### config.mk
export PLATFORM = ihp-sg13g2
export DESIGN_NAME = grf_write_arbiter_flat
export DESIGN_NICKNAME = d
export VERILOG_FILES = /design/src/rtl/grf_write_arbiter_if.sv /design/src/rtl/grf_write_arbiter.sv /design/src/flat_wrapper.sv
export SDC_FILE = /design/constraint.sdc
export NUM_CORES = 1
export LEC_CHECK = 0
export BUFFER_PORTS_ARGS = -buffer_cell sg13g2_buf_2
export CORE_ASPECT_RATIO = 2
export CORE_MARGIN = 18
export CORE_UTILIZATION = 35
export DETAILED_ROUTE_END_ITERATION = 10
export GPL_TIMING_DRIVEN = 0
export HOLD_SLACK_MARGIN = 0.06
export PLACE_DENSITY = 0.66
export SYNTH_ARGS = -nofsm -noshare
export SYNTH_HDL_FRONTEND = slang
export SYNTH_SLANG_ARGS = --single-unit
### constraint.sdc
create_clock -name Clk -period 1.3 [get_ports Clk]
set_input_delay 0.065 -clock Clk [delete_from_list [all_inputs] [get_ports Clk]]
set_output_delay 0.065 -clock Clk [all_outputs]
set_load 0.05 [all_outputs]
### src/rtl/grf_write_arbiter_if.sv
// Bundle for the GRF write arbiter: WB port (A), mul/div result port (B),
// hazard queries and the retiring GRF write.
// B handshake: a request transfers on a Clk edge where md_valid && md_ready;
// md_ready never depends on md_valid, and B holds md_wa/md_wd/md_pc stable while md_valid waits.
interface grf_write_arbiter_if;
  logic        wb_we;
  logic [4:0]  wb_wa;
  logic [31:0] wb_wd;
  logic [31:0] wb_pc;
  logic        md_valid;
  logic        md_ready;
  logic [4:0]  md_wa;
  logic [31:0] md_wd;
  logic [31:0] md_pc;
  logic [4:0]  ra1;
  logic [4:0]  ra2;
  logic        hit1;
  logic        hit2;
  logic        starve_req;
  logic        grf_we;
  logic [4:0]  grf_wa;
  logic [31:0] grf_wd;
  logic [31:0] grf_pc;

  modport master (
    output wb_we, wb_wa, wb_wd, wb_pc,
    output md_valid, md_wa, md_wd, md_pc,
    output ra1, ra2,
    input  md_ready, hit1, hit2, starve_req,
    input  grf_we, grf_wa, grf_wd, grf_pc
  );

  modport slave (
    input  wb_we, wb_wa, wb_wd, wb_pc,
    input  md_valid, md_wa, md_wd, md_pc,
    input  ra1, ra2,
    output md_ready, hit1, hit2, starve_req,
    output grf_we, grf_wa, grf_wd, grf_pc
  );
endinterface

### src/rtl/grf_write_arbiter.sv
// Shares the GRF write port between WB (A, priority) and a FIFO-buffered mul/div path (B).
// Optional write trace enabled by defining GRF_WRITE_TRACE_EN.
module grf_write_arbiter #(
  parameter int DEPTH        = 4,
  parameter int STARVE_LIMIT = 8
) (
  input logic                 Clk,
  input logic                 reset,
  grf_write_arbiter_if.slave  bus
);
  localparam int PTR_W = $clog2(DEPTH);
  localparam int CNT_W = PTR_W + 1;
  localparam int SC_W  = $clog2(STARVE_LIMIT + 1);

  logic [4:0]       fifo_wa [DEPTH];
  logic [31:0]      fifo_wd [DEPTH];
  logic [31:0]      fifo_pc [DEPTH];
  logic [PTR_W-1:0] rd_ptr;
  logic [PTR_W-1:0] wr_ptr;
  logic [CNT_W-1:0] count;
  logic [SC_W-1:0]  starve_cnt;
  logic             starve_q;

  logic             out_we;
  logic [4:0]       out_wa;
  logic [31:0]      out_wd;
  logic [31:0]      out_pc;

  logic             full;
  logic             empty;
  logic             ready;
  logic             push;
  logic             pop;
  logic             grant_a;
  logic             load_we;
  logic [4:0]       load_wa;
  logic [31:0]      load_wd;
  logic [31:0]      load_pc;
  logic             match1;
  logic             match2;
  logic [PTR_W-1:0] off;

  assign full    = (count == CNT_W'(DEPTH));
  assign empty   = (count == '0);
  // Gated by reset so the reset cycle never accepts into a FIFO being cleared.
  assign ready   = !reset && !full;
  assign push    = bus.md_valid && ready;
  assign grant_a = bus.wb_we;
  assign pop     = !grant_a && !empty;

  // Writes to $0 are consumed by the grant but never reach the register file.
  always_comb begin
    load_we = 1'b0;
    load_wa = bus.wb_wa;
    load_wd = bus.wb_wd;
    load_pc = bus.wb_pc;
    if (grant_a) begin
      load_we = (bus.wb_wa != 5'd0);
    end else if (pop) begin
      load_wa = fifo_wa[rd_ptr];
      load_wd = fifo_wd[rd_ptr];
      load_pc = fifo_pc[rd_ptr];
      load_we = (fifo_wa[rd_ptr] != 5'd0);
    end
  end

  always_ff @(posedge Clk) begin
    if (push) begin
      fifo_wa[wr_ptr] <= bus.md_wa;
      fifo_wd[wr_ptr] <= bus.md_wd;
      fifo_pc[wr_ptr] <= bus.md_pc;
    end
  end

  always_ff @(posedge Clk) begin
    if (reset) begin
      rd_ptr <= '0;
      wr_ptr <= '0;
      count  <= '0;
    end else begin
      if (push) wr_ptr <= wr_ptr + PTR_W'(1);
      if (pop)  rd_ptr <= rd_ptr + PTR_W'(1);
      count <= count + CNT_W'(push) - CNT_W'(pop);
    end
  end

  always_ff @(posedge Clk) begin
    if (reset) begin
      out_we <= 1'b0;
      out_wa <= '0;
      out_wd <= '0;
      out_pc <= '0;
    end else begin
      out_we <= load_we;
      if (load_we) begin
        out_wa <= load_wa;
        out_wd <= load_wd;
        out_pc <= load_pc;
      end
    end
  end

  // Counts cycles A wins while B waits; the request drops only when B actually wins.
  always_ff @(posedge Clk) begin
    if (reset) begin
      starve_cnt <= '0;
      starve_q   <= 1'b0;
    end else begin
      if (empty || pop)
        starve_cnt <= '0;
      else if (grant_a && starve_cnt != SC_W'(STARVE_LIMIT))
        starve_cnt <= starve_cnt + SC_W'(1);
      if (pop)
        starve_q <= 1'b0;
      else if (starve_cnt == SC_W'(STARVE_LIMIT))
        starve_q <= 1'b1;
    end
  end

  // An entry is live when its distance from the head is below the occupancy.
  always_comb begin
    match1 = out_we && (out_wa == bus.ra1);
    match2 = out_we && (out_wa == bus.ra2);
    off    = '0;
    for (int i = 0; i < DEPTH; i++) begin
      off = PTR_W'(i) - rd_ptr;
      if ({1'b0, off} < count) begin
        if (fifo_wa[i] == bus.ra1) match1 = 1'b1;
        if (fifo_wa[i] == bus.ra2) match2 = 1'b1;
      end
    end
  end

  assign bus.hit1       = (bus.ra1 != 5'd0) && match1;
  assign bus.hit2       = (bus.ra2 != 5'd0) && match2;
  assign bus.md_ready   = ready;
  assign bus.starve_req = starve_q;
  assign bus.grf_we     = out_we;
  assign bus.grf_wa     = out_wa;
  assign bus.grf_wd     = out_wd;
  assign bus.grf_pc     = out_pc;

`ifdef GRF_WRITE_TRACE_EN
  always_ff @(posedge Clk) begin
    if (!reset && load_we)
      $display("%d@%h: $%d <= %h", $time, load_pc, load_wa, load_wd);
  end
`endif

endmodule

### src/flat_wrapper.sv
// flat-port wrapper written by rule: the top's interface ports become plain ports
module grf_write_arbiter_flat 
#(
  parameter int DEPTH        = 4,
  parameter int STARVE_LIMIT = 8
)
  (Clk, reset, bus_wb_we, bus_wb_wa, bus_wb_wd, bus_wb_pc, bus_md_valid, bus_md_wa, bus_md_wd, bus_md_pc, bus_ra1, bus_ra2, bus_md_ready, bus_hit1, bus_hit2, bus_starve_req, bus_grf_we, bus_grf_wa, bus_grf_wd, bus_grf_pc);
  grf_write_arbiter_if bus_i ();
  input logic Clk;
  input logic reset;
  input wire logic [$bits(bus_i.wb_we)-1:0] bus_wb_we;
  input wire logic [$bits(bus_i.wb_wa)-1:0] bus_wb_wa;
  input wire logic [$bits(bus_i.wb_wd)-1:0] bus_wb_wd;
  input wire logic [$bits(bus_i.wb_pc)-1:0] bus_wb_pc;
  input wire logic [$bits(bus_i.md_valid)-1:0] bus_md_valid;
  input wire logic [$bits(bus_i.md_wa)-1:0] bus_md_wa;
  input wire logic [$bits(bus_i.md_wd)-1:0] bus_md_wd;
  input wire logic [$bits(bus_i.md_pc)-1:0] bus_md_pc;
  input wire logic [$bits(bus_i.ra1)-1:0] bus_ra1;
  input wire logic [$bits(bus_i.ra2)-1:0] bus_ra2;
  output wire logic [$bits(bus_i.md_ready)-1:0] bus_md_ready;
  output wire logic [$bits(bus_i.hit1)-1:0] bus_hit1;
  output wire logic [$bits(bus_i.hit2)-1:0] bus_hit2;
  output wire logic [$bits(bus_i.starve_req)-1:0] bus_starve_req;
  output wire logic [$bits(bus_i.grf_we)-1:0] bus_grf_we;
  output wire logic [$bits(bus_i.grf_wa)-1:0] bus_grf_wa;
  output wire logic [$bits(bus_i.grf_wd)-1:0] bus_grf_wd;
  output wire logic [$bits(bus_i.grf_pc)-1:0] bus_grf_pc;
  assign bus_i.wb_we = bus_wb_we;
  assign bus_i.wb_wa = bus_wb_wa;
  assign bus_i.wb_wd = bus_wb_wd;
  assign bus_i.wb_pc = bus_wb_pc;
  assign bus_i.md_valid = bus_md_valid;
  assign bus_i.md_wa = bus_md_wa;
  assign bus_i.md_wd = bus_md_wd;
  assign bus_i.md_pc = bus_md_pc;
  assign bus_i.ra1 = bus_ra1;
  assign bus_i.ra2 = bus_ra2;
  assign bus_md_ready = bus_i.md_ready;
  assign bus_hit1 = bus_i.hit1;
  assign bus_hit2 = bus_i.hit2;
  assign bus_starve_req = bus_i.starve_req;
  assign bus_grf_we = bus_i.grf_we;
  assign bus_grf_wa = bus_i.grf_wa;
  assign bus_grf_wd = bus_i.grf_wd;
  assign bus_grf_pc = bus_i.grf_pc;
  grf_write_arbiter #(.DEPTH(DEPTH), .STARVE_LIMIT(STARVE_LIMIT)) u_core (.Clk(Clk), .reset(reset), .bus(bus_i));
endmodule
==> results of run 1 <==
worst max-delay path: stages (launching register included):
cell	delay (ns)
sg13g2_dfrbpq_1	0.19
sg13g2_buf_8	0.09
sg13g2_mux4_1	0.29
sg13g2_or4_1	0.22
sg13g2_a221oi_1	0.22
sg13g2_buf_4	0.18
sg13g2_buf_16	0.08
sg13g2_buf_16	0.08
sg13g2_buf_2	0.10
sg13g2_buf_16	0.08
sg13g2_buf_16	0.07
sg13g2_nor2_2	0.03
sg13g2_nor3_2	0.06
metal layers:
layer   vias to the layer above  share of wire [%]
Metal3                      153                 38
Metal2                     5649                 59
Metal1                     6334                  -
Metal4                        0                2.2
Metal5                        -                  0
sequential cells by signal, summed over array words and instances (netlist names), named ones only:
name	count
u_core.count	3
u_core.fifo_wd	128
u_core.rd_ptr	2
u_core.fifo_wa	20
u_core.fifo_pc	128
u_core.bus.grf_we	1
u_core.bus.grf_pc	32
u_core.bus.starve_req	1
u_core.bus.grf_wa	5
u_core.wr_ptr	2
u_core.starve_cnt	4
u_core.bus.grf_wd	32
power breakdown:
| part | internal (mW) | total, mW | switching, mW |
|---|---|---|---|
| clock network | 6.37 | 9.78 | 3.41 |
| registers | 17.6 | 18.4 | 0.800 |
| logic | 3.32 | 5.49 | 2.18 |
| total | 27.3 | 33.7 | 6.39 |
area by class of cell:
class / instances / area, um^2
Tie cell: 360 / 2610
Clock buffer: 57 / 2590
Multi-Input combinational cell: 769 / 13300
Sequential cell: 360 / 17600
Timing Repair Buffer: 533 / 9050
Fill cell: 4705 / 44200
Inverter: 9 / 50.8
Buffer: 87 / 2060
timing repair:
item,4_1_cts,5_1_grt
endpoints found under the setup margin,351,313
endpoints found under the hold margin,343,2
pin swaps,21,22
hold buffers,136,2
gates resized for setup,252,175
setup buffers,59,67
cell usage in the layout (no fill, tap or decap), drive strengths merged:
| cell type | instances |
|---|---|
| or2 | 1 |
| and3 | 2 |
| nor3 | 78 |
| a22oi | 5 |
| and2 | 3 |
| xor2 | 29 |
| a21oi | 8 |
| and4 | 2 |
| or3 | 2 |
| o21ai | 6 |
| a21o | 2 |
| nor2b | 69 |
| mux2 | 344 |
| xnor2 | 29 |
| inv | 9 |
| nand2 | 8 |
| nand4 | 2 |
| nand2b | 5 |
| buf | 539 |
| dfrbpq | 360 |
| nand3 | 12 |
| a221oi | 4 |
| nor4 | 6 |
| or4 | 1 |
| tiehi | 360 |
| dlygate4sd3 | 138 |
| nor2 | 81 |
| nand3b | 1 |
| mux4 | 69 |
worst min-delay path by stage:
stage / from / endpoint / cells past startpoint
2_1_floorplan: bus_md_pc[15] / u_core.fifo_pc[0][15] / 1
6_report: bus_wb_wa[2] / u_core.bus.grf_wa[2] / 4
4_1_cts: bus_wb_wa[4] / u_core.bus.grf_wa[4] / 4
5_1_grt: bus_wb_wa[2] / u_core.bus.grf_wa[2] / 4
3_3_place_gp: bus_md_pc[9] / u_core.fifo_pc[1][9] / 2
3_5_place_dp: bus_md_pc[8] / u_core.fifo_pc[3][8] / 2
cells by family (layout without fill, tap and decap cells):
kind of cell	count (synthesis)	after routing	share of synthesized area, %
simple gates	273	273	9.99
other cells	1	360	0.0225
buf+inv	105	686	4.32
mux	413	413	27.5
compound gates	25	25	0.838
xor+xnor	58	58	2.61
flops	360	360	54.7
==> impl_metrics.sql, run 1 <==
INSERT INTO impl_metrics (metric_group, metric, value, unit) VALUES
('run_status', 'outcome', 'finished, violations left', ''),
('run_status', 'violations', 'negative setup slack', ''),
('min_path', 'hold_path_class', 'in2reg', ''),
('yosys', 'seq_cells_post_synth', '360', ''),
('finish', 'num-nets-final', '2326', ''),
('critical_path', 'critical_path_required', '1.45', 'ns'),
('timing', 'final_max_slew_viol_count', '0', ''),
('global_routing', 'grt_most_used_layer', 'Metal2', ''),
('cts', 'cts_root_buffer', 'sg13g2_buf_16', ''),
('critical_path', 'ff2ff_setup_slack', '-0.54', 'ns'),
('global_routing', 'sum_of_overflow_across_all_layers_after_global_routing', '0', ''),
('routing', 'route.metal3.wl', '28.9', 'mm'),
('timing', 'final-setup-viol-count', '341', ''),
('cts', 'clock_path_buffers', '3', ''),
('yosys', 'synth_most_common_cell', 'sg13g2_dfrbpq_1', ''),
('yosys', 'synth_cell_area', '32200', 'um^2'),
('floorplan', 'die_area', '117000', 'um^2'),
('routing', 'vias_per_cell', '5.58', ''),
('global_routing', 'number_of_global_route_vias_before_repair', '13103', ''),
('routing', 'avgRoutedWirePerCell', '34.6', 'um'),
('place', 'place_area', '37300', 'um^2'),
('routing', 'routedLengthmetal2', '44.6', 'mm'),
('cts', 'cts_buf_count', '54', ''),
('critical_path', 'cp-endpoint', 'u_core.bus.grf_wd[27]', ''),
('power', 'power-per-cell-area', '712', 'nW/um^2'),
('timing', 'number_of_max_fanout_violations_in_the_final_report', '0', ''),
('timing', 'hold_slack', '0.131', 'ns'),
('place', 'place.port_buffers', '214', ''),
('floorplan', 'initial_utilization', '35.3', '%'),
('global_routing', 'globalRoutemetal4Util', '0.347', '%'),
('finish', 'postLayoutCellArea', '47300', 'um^2'),
('finish', 'antenna_cells_inserted', '0', ''),
('floorplan', 'tapcell.inserted', '0', ''),
('critical_path', 'ff2ff_path_depth', '12', ''),
('critical_path', 'critical_path_peak_fanout', '8', ''),
('yosys', 'yosys_warnings', '1', ''),
('global_routing', 'number_of_antenna_violations_at_the_first_check_in_global_routing', '0', ''),
('routing', 'drc_errors', '0', ''),
('floorplan', 'floorplan.rows', '113', ''),
('critical_path', 'worst-endpoint-arrival', '1.99', 'ns'),
('cts', 'htree_num_levels', '3', ''),
('floorplan', 'coreArea', '91400', 'um^2'),
('global_routing', 'largest_net_degree_at_the_start_of_global_routing', '9', ''),
('timing', 'skew', '0.0129', 'ns'),
('yosys', 'post_synth_main_area_contributors', 'sg13g2_dfrbpq_1 55%, sg13g2_mux2_1 19%, sg13g2_mux4_1 8.2%', ''),
('critical_path', 'worst-setup-path-type', 'reg2reg', ''),
('cts', 'cts.clk_slew.worst_paths', '0.03', 'ns'),
('yosys', 'synth_common_cells', '360 x sg13g2_dfrbpq_1, 344 x sg13g2_mux2_1, 69 x sg13g2_mux4_1, 68 x sg13g2_nor3_2, 59 x sg13g2_nor2_2', ''),
('timing', 'transition_time_at_the_pin_with_the_least_slew_margin', '0.436', 'ns'),
('timing', 'final-hold-violation-count', '0', ''),
('place', 'place_worst_setup_slack', '-1.56', 'ns'),
('global_routing', 'track_usage', '8.35', '%'),
('timing', 'grt_setup_unrepaired', 'true', ''),
('timing', 'max-slew-margin-rel', '82.6', '%'),
('routing', 'detail_route.wirelength', '75.2', 'mm'),
('yosys', 'post_synth_top_area_cell', 'sg13g2_dfrbpq_1', ''),
('floorplan', 'die_width', '251', 'um'),
('floorplan', 'fp.dieH', '465', 'um'),
('global_routing', 'globalRoutemetal2Util', '22.5', '%'),
('timing', 'final.setup.worst_slack', '-0.543', 'ns'),
('place', 'weighted_congestion_at_the_end_of_routability_driven_global_placement', '0.516', ''),
('global_routing', 'grt_first_pass_wirelength', '108', 'mm'),
('yosys', 'post_synth.cell_area_avg', '26.1', 'um^2'),
('routing', 'drt-initial-drc-count', '502', ''),
('place', 'placed_cells_incl_taps', '1883', ''),
('routing', 'antenna_left', '0', ''),
('critical_path', 'cp-start-kind', 'register', ''),
('finish', 'drive_gt1_share', '29.9', '%'),
('power', 'p_leak', '3250', 'nW'),
('critical_path', 'critPathCaptureType', 'register', ''),
('timing', 'fin_setup_tns', '-62.69', 'ns');
(Power assumes the default switching activity.)
==> inputs of run 2 (changes only) <==
--- a/config.mk
+++ b/config.mk
@@ -13,6 +13,7 @@
 export GPL_TIMING_DRIVEN = 0
 export HOLD_SLACK_MARGIN = 0.06
 export PLACE_DENSITY = 0.66
+export SETUP_SLACK_MARGIN = 0.05
 export SYNTH_ARGS = -nofsm -noshare
 export SYNTH_HDL_FRONTEND = slang
 export SYNTH_SLANG_ARGS = --single-unit
==> impl_metrics.sql, run 2 (synthesis results as in run 1) <==
INSERT INTO impl_metrics (metric_group, metric, value, unit) VALUES
('finish', 'largestRegisters', 'u_core.fifo_pc (128), u_core.fifo_wd (128)', ''),
('run_status', 'outcome', 'finished, violations left', ''),
('timing', 'transition_time_at_the_pin_with_the_least_slew_margin', '0.337', 'ns'),
('timing', 'final-hold-violation-count', '0', ''),
('finish', 'num-nets-final', '2340', ''),
('routing', 'drt-initial-drc-count', '526', ''),
('floorplan', 'initial_utilization', '35.3', '%'),
('critical_path', 'critPathCaptureType', 'register', ''),
('global_routing', 'largest_net_degree_at_the_start_of_global_routing', '9', ''),
('critical_path', 'critical_path_peak_fanout', '8', ''),
('place', 'place.port_buffers', '214', ''),
('critical_path', 'cp-endpoint', 'u_core.bus.grf_wd[30]', ''),
('floorplan', 'floorplan.rows', '113', ''),
('timing', 'skew', '0.00823', 'ns'),
('finish', 'layout_commonest_cell', 'sg13g2_tiehi', ''),
('floorplan', 'fp.dieH', '465', 'um'),
('min_path', 'hold_path_class', 'in2reg', ''),
('finish', 'final_core_utilization', '52.3', '%'),
('run_status', 'violations', 'negative setup slack', ''),
('timing', 'grt_setup_unrepaired', 'true', ''),
('timing', 'final-setup-viol-count', '348', ''),
('timing', 'fin_setup_tns', '-70.76', 'ns'),
('routing', 'drc_errors', '0', ''),
('routing', 'routed-via-count', '12360', ''),
('critical_path', 'ff2ff_setup_slack', '-0.54', 'ns'),
('cts', 'cts.clk_slew.worst_paths', '0.03', 'ns'),
('floorplan', 'die_width', '251', 'um'),
('timing', 'max-slew-margin-rel', '86.6', '%'),
('timing', 'hold_slack', '0.138', 'ns'),
('cts', 'cts_root_buffer', 'sg13g2_buf_16', ''),
('finish', 'fill_cells', '4675', ''),
('place', 'weighted_congestion_at_the_end_of_routability_driven_global_placement', '0.503', ''),
('finish', 'area.growth.synth_to_final', '48.4', '%'),
('timing', 'number_of_max_fanout_violations_in_the_final_report', '0', ''),
('power', 'p_total', '33.8', 'mW'),
('routing', 'detail_route.wirelength', '76.5', 'mm'),
('floorplan', 'coreArea', '91400', 'um^2'),
('timing', 'max_freq', '543', 'MHz'),
('routing', 'antenna_left', '0', ''),
('global_routing', 'number_of_global_route_vias_before_repair', '13159', ''),
('critical_path', 'critical_path_required', '1.45', 'ns'),
('critical_path', 'worst-endpoint-arrival', '1.99', 'ns'),
('power', 'power-per-cell-area', '707', 'nW/um^2'),
('cts', 'htree_num_levels', '3', ''),
('critical_path', 'worst-setup-path-type', 'reg2reg', ''),
('finish', 'antenna_cells_inserted', '0', ''),
('routing', 'avgRoutedWirePerCell', '35.0', 'um'),
('cts', 'cts_tree', 'built', ''),
('timing', 'final_min_period_over_clock_period', '142', '%'),
('floorplan', 'tapcell.inserted', '0', ''),
('finish', 'layout.cells.most_common_list', '360 x sg13g2_tiehi, 357 x sg13g2_dfrbpq_1, 344 x sg13g2_mux2_1', ''),
('place', 'detailedPlacementHpwl', '57.1', 'mm'),
('cts', 'cts_buf_count', '54', ''),
('critical_path', 'cp-start-kind', 'register', ''),
('cts', 'clock_latency', '0.28', 'ns'),
('global_routing', 'grt_first_pass_wirelength', '108', 'mm'),
('timing', 'layout_min_cycle_time', '1.84', 'ns'),
('floorplan', 'die_area', '117000', 'um^2'),
('cts', 'clock-sinks', '360', ''),
('finish', 'drive_gt1_share', '30.8', '%'),
('floorplan', 'io-pin-count', '226', ''),
('routing', 'drt_first_pass_iters', '4', ''),
('timing', 'final.setup.worst_slack', '-0.543', 'ns'),
('place', 'place_worst_setup_slack', '-1.66', 'ns'),
('global_routing', 'sum_of_overflow_across_all_layers_after_global_routing', '0', ''),
('cts', 'clock_path_buffers', '3', ''),
('global_routing', 'number_of_antenna_violations_at_the_first_check_in_global_routing', '0', ''),
('power', 'vdd.ir_drop.worst', '11.8', 'mV'),
('power', 'p_leak', '3220', 'nW'),
('global_routing', 'track_usage', '8.38', '%'),
('routing', 'vias_per_cell', '5.65', ''),
('run', 'number_of_max_cap_violations', '0', ''),
('critical_path', 'ff2ff_path_depth', '12', ''),
('timing', 'final_max_slew_viol_count', '0', ''),
('critical_path', 'r2r_end', 'u_core.bus.grf_wd[30]', '');
## run 2: cell types whose count changed in the layout (fill, tap and decap cells not counted), sizes merged
cell and change:
dlygate4sd3 -1, buf +15
## run 2: final cells by class
class                   instances  area [um^2]  share of cell area (%)
flip-flops and latches        360        17600                    36.9
multi-input cells             769        13300                    27.8
plain buffers                  88         2150                    4.49
inverters                       9         50.8                   0.106
repair buffers                546         9470                    19.8
tie cells                     360         2610                    5.46
clock buffers                  57         2590                    5.41
## run 2: worst min path at each step
stage | start | slack (ns) | depth (start not counted) | end
2_1_floorplan | bus_md_pc[15] | 0.19 | 1 | u_core.fifo_pc[0][15]
3_3_place_gp | bus_md_wd[26] | 0.28 | 2 | u_core.fifo_wd[2][26]
3_5_place_dp | bus_md_pc[3] | 0.28 | 2 | u_core.fifo_pc[2][3]
4_1_cts | bus_wb_we | 0.08 | 4 | u_core.count[2]
5_1_grt | bus_wb_wa[4] | 0.08 | 4 | u_core.bus.grf_wa[4]
6_report | bus_md_valid | 0.14 | 4 | u_core.count[1]
## run 2: worst max-delay path: stages (launching register included)
cell and delay, ns:
sg13g2_dfrbpq_2 0.19, sg13g2_buf_8 0.08, sg13g2_mux4_1 0.27, sg13g2_or4_1 0.23, sg13g2_a221oi_1 0.24, sg13g2_buf_4 0.19
sg13g2_buf_16 0.08, sg13g2_buf_16 0.09, sg13g2_buf_8 0.08, sg13g2_buf_16 0.07, sg13g2_buf_16 0.07, sg13g2_nor2_2 0.04
sg13g2_nor3_2 0.07
## run 2: report_power, final
part           internal, mW  switching, mW
clock network          6.37           3.41
registers              17.6          0.805
logic                  3.41           2.21
total                  27.4           6.43
## run 2: repair_timing
action                                  CTS  global route
endpoints found under the setup margin  353           327
hold buffers                            137             0
endpoints found under the hold margin   344             0
setup buffers                            47            79
resized for setup                       264           204
pin swaps                                21            31
## run 2: layer usage
| metal | share of wire, % | up-vias | global-route usage (%) | wire length [um] |
|---|---|---|---|---|
| Metal3 | 38 | 174 | 11.5 | 29200 |
| Metal4 | 2.2 | 0 | 0.0438 | 1700 |
| Metal5 | 0 | - | 0 | 0 |
| Metal1 | - | 6362 | - | - |
| Metal2 | 60 | 5824 | 23.0 | 45700 |
## run 2: through the flow
step	instance area, um^2	std cells
global placement	36800	1808
detailed placement	37400	1883
global route	47800	2189
CTS	44800	2122
floorplan	34900	1594
finish	47800	2189
==> inputs of run 3 (changes only) <==
--- a/config.mk
+++ b/config.mk
@@ -5,6 +5,7 @@
 export SDC_FILE = /design/constraint.sdc
 export NUM_CORES = 1
 export LEC_CHECK = 0
+export ABC_AREA = 1
 export BUFFER_PORTS_ARGS = -buffer_cell sg13g2_buf_2
 export CORE_ASPECT_RATIO = 2
 export CORE_MARGIN = 18
==> impl_metrics.sql, run 3 <==
INSERT INTO impl_metrics (metric_group, metric, value, unit) VALUES
('power', 'p_total', '38.2', 'mW'),
('power', 'cellInternalPower', '28.9', 'mW'),
('floorplan', 'die_width', '255', 'um'),
('cts', 'htree_num_levels', '3', ''),
('place', 'place_area', '39200', 'um^2'),
('finish', 'fill_cells', '5183', ''),
('routing', 'drc_errors', '0', ''),
('power', 'power_switching_share', '24.5', '%'),
('timing', 'hold_slack', '0.110', 'ns'),
('critical_path', 'worst_path_cell_chain', 'buf_8, inv_8, buf_16, buf_16, buf_2, buf_1, buf_1, a21oi_1, o21ai_1, o21ai_1, a21oi_1, nand2_2, nand2_2, nor2b_2', ''),
('timing', 'skew', '0.00690', 'ns'),
('timing', 'final-hold-violation-count', '0', ''),
('routing', 'metal4RoutedLength', '6.66', 'mm'),
('min_path', 'hold_path_class', 'in2reg', ''),
('finish', 'num-nets-final', '3401', ''),
('min_path', 'hold_path_depth', '4', ''),
('critical_path', 'timing.critical_path.buf_inv', '7', ''),
('timing', 'final-setup-viol-count', '347', ''),
('yosys', 'yosys.area.top_type_share', '52.5', '%'),
('routing', 'drt_first_pass_iters', '5', ''),
('cts', 'clock_path_buffers', '3', ''),
('yosys', 'synth-seq-area-share', '52.5', '%'),
('timing', 'grt_setup_unrepaired', 'true', ''),
('global_routing', 'number_of_global_route_vias_before_repair', '17521', ''),
('floorplan', 'floorplan.rows', '115', ''),
('place', 'weighted_congestion_at_the_end_of_routability_driven_global_placement', '0.509', ''),
('routing', 'vias_per_cell', '5.72', ''),
('place', 'place_worst_setup_slack', '-1.06', 'ns'),
('yosys', 'synth_cell_area', '33600', 'um^2'),
('timing', 'number_of_max_fanout_violations_in_the_final_report', '0', ''),
('routing', 'avgRoutedWirePerCell', '31.8', 'um'),
('finish', 'area.growth.synth_to_final', '53.4', '%'),
('cts', 'clock-sinks', '360', ''),
('timing', 'max-slew-margin-rel', '86.8', '%'),
('critical_path', 'ff2ff_path_depth', '14', ''),
('yosys', 'number_of_distinct_library_cells_after_synthesis', '29', ''),
('global_routing', 'number_of_antenna_violations_at_the_first_check_in_global_routing', '0', ''),
('critical_path', 'critical_path_required', '1.46', 'ns'),
('floorplan', 'die_area', '121000', 'um^2'),
('floorplan', 'io-pin-count', '226', ''),
('critical_path', 'worst-endpoint-arrival', '1.86', 'ns'),
('global_routing', 'largest_net_degree_at_the_start_of_global_routing', '9', ''),
('yosys', 'seq_cells_post_synth', '360', ''),
('cts', 'clock_latency', '0.28', 'ns'),
('critical_path', 'path_delay_family', 'buffers and inverters', ''),
('routing', 'antenna_left', '0', ''),
('finish', 'postLayoutCellArea', '51600', 'um^2'),
('power', 'power_frac_comb', '24.7', '%'),
('timing', 'final_min_period_over_clock_period', '131', '%'),
('global_routing', 'sum_of_overflow_across_all_layers_after_global_routing', '0', ''),
('cts', 'cts_root_buffer', 'sg13g2_buf_16', ''),
('yosys', 'synth_most_common_cell', 'sg13g2_nand2_1', ''),
('routing', 'routedLengthmetal2', '58.1', 'mm'),
('yosys', 'post_synth_main_area_contributors', 'sg13g2_dfrbpq_1 52%, sg13g2_nand2_1 12%, sg13g2_o21ai_1 10%', ''),
('cts', 'cts_tree', 'built', ''),
('finish', 'final_core_utilization', '54.2', '%'),
('yosys', 'synth_cells', '2214', ''),
('critical_path', 'critPathCaptureType', 'register', ''),
('timing', 'max_freq', '588', 'MHz'),
('yosys', 'ys.flop_type', 'sg13g2_dfrbpq_1', ''),
('cts', 'cts_buf_count', '54', ''),
('yosys', 'post_synth_top_area_cell', 'sg13g2_dfrbpq_1', ''),
('floorplan', 'fp.dieH', '474', 'um'),
('run_status', 'outcome', 'finished, violations left', ''),
('finish', 'layout_commonest_cell', 'sg13g2_nand2_1', ''),
('finish', 'largestRegisters', 'u_core.fifo_pc (128), u_core.fifo_wd (128)', ''),
('power', 'seq_power_share', '49.6', '%'),
('cts', 'cts.clk_slew.worst_paths', '0.03', 'ns'),
('routing', 'route.metal3.wl', '38.5', 'mm'),
('power', 'p_leak', '3180', 'nW'),
('run', 'number_of_max_cap_violations', '0', ''),
('critical_path', 'standard_cell_with_the_maximum_stage_delay_on_the_critical_path', 'sg13g2_buf_1', ''),
('floorplan', 'initial_utilization', '35.3', '%'),
('floorplan', 'coreArea', '95100', 'um^2'),
('floorplan', 'tapcell.inserted', '0', ''),
('critical_path', 'critical_path_peak_fanout', '8', ''),
('finish', 'drive_gt1_share', '23.7', '%'),
('routing', 'drt-initial-drc-count', '1306', ''),
('timing', 'final_max_slew_viol_count', '0', ''),
('place', 'detailedPlacementHpwl', '76.6', 'mm'),
('finish', 'layout.cells.most_common_list', '432 x sg13g2_nand2_1, 379 x sg13g2_o21ai_1, 360 x sg13g2_tiehi', ''),
('place', 'place.port_buffers', '214', ''),
('finish', 'antenna_cells_inserted', '0', ''),
('min_path', 'holdCritStartpoint', 'bus_wb_wd[5]', ''),
('timing', 'transition_time_at_the_pin_with_the_least_slew_margin', '0.331', 'ns'),
('routing', 'detail_route.wirelength', '103', 'mm'),
('routing', 'routed-via-count', '18597', ''),
('critical_path', 'cp_num_cells', '14', ''),
('run_status', 'violations', 'negative setup slack', ''),
('timing', 'final.setup.worst_slack', '-0.401', 'ns'),
('timing', 'layout_min_cycle_time', '1.70', 'ns'),
('power', 'clkPwrFrac', '25.7', '%'),
('yosys', 'synth_common_cells', '558 x sg13g2_nand2_1, 379 x sg13g2_o21ai_1, 360 x sg13g2_dfrbpq_1, 153 x sg13g2_inv_1, 110 x sg13g2_nand3_1', ''),
('critical_path', 'cp-start-kind', 'register', ''),
('global_routing', 'track_usage', '10.5', '%'),
('critical_path', 'crit_path_max_incr_delay', '0.27', 'ns'),
('yosys', 'post_synth.cell_area_avg', '15.2', 'um^2'),
('global_routing', 'grt_first_pass_wirelength', '140', 'mm'),
('power', 'power-per-cell-area', '741', 'nW/um^2'),
('critical_path', 'worst-setup-path-type', 'reg2reg', ''),
('power', 'vdd.ir_drop.worst', '29.1', 'mV'),
('yosys', 'yosys_warnings', '1', ''),
('power', 'net-switching-power', '9.36', 'mW');
run 3: final timing paths:
kind	end	slack [ns]
hold / removal	u_core.bus.grf_wd[5]	0.11
hold reg to reg	u_core.fifo_pc[0][24]	0.28
setup reg to reg	u_core.bus.grf_wd[11]	-0.40
setup / recovery	u_core.bus.grf_wd[11]	-0.40
run 3: logic make-up (layout without fill, tap and decap cells):
group | after synthesis | count (layout) | share of synthesized area (%)
buf+inv | 352 | 1029 | 8.99
other cells | 1 | 360 | 0.0216
flops | 360 | 360 | 52.5
xor+xnor | 46 | 46 | 1.99
compound gates | 528 | 528 | 14.5
simple gates | 927 | 927 | 22.0
run 3: area by class of cell:
cell class	instances	area, um^2	share of cell area, %
inverter	157	907	1.76
multi-input combinational	1501	13600	26.3
clock buffer	57	2590	5.01
sequential	360	17600	34.2
timing repair buffer	631	10700	20.8
tie	360	2610	5.07
buffer	184	3550	6.88
run 3: power groups by stage:
stage	clock network, mW	logic [mW]	registers (mW)
2_1_floorplan	0	4.12	19.5
3_3_place_gp	0	6.75	18.9
3_5_place_dp	0	7.15	19.0
4_1_cts	9.83	8.56	18.9
5_1_grt	10.2	10.2	19.1
6_report	9.84	9.44	19.0
run 3: metal layers:
layer	global-route usage [%]	share of wire, %	vias up
Metal4	0.463	6.4	6
Metal3	14.1	37	709
Metal5	0	0.020	-
Metal2	29.2	56	8686
Metal1	-	-	9196
run 3: through the flow:
stage	std cells	TNS (ns)
6_report	3250	-73.73
5_1_grt	3250	-99.38
4_1_cts	3210	-61.07
3_5_place_dp	2935	-169.53
3_3_place_gp	2787	-22.66
2_1_floorplan	2573	0
run 3: worst min-delay path: stages:
cell and delay, ns:
sg13g2_buf_2 0.07, sg13g2_a22oi_1 0.09, sg13g2_nand2_1 0.06, sg13g2_nor2b_1 0.07
run 3: repair_timing:
item,4_1_cts,5_1_grt
setup buffers,111,79
cloned,0,0
hold buffers,108,1
hold endpoints to repair,316,1
gates resized for setup,409,409
setup endpoints to repair,351,352
pin swaps,27,54
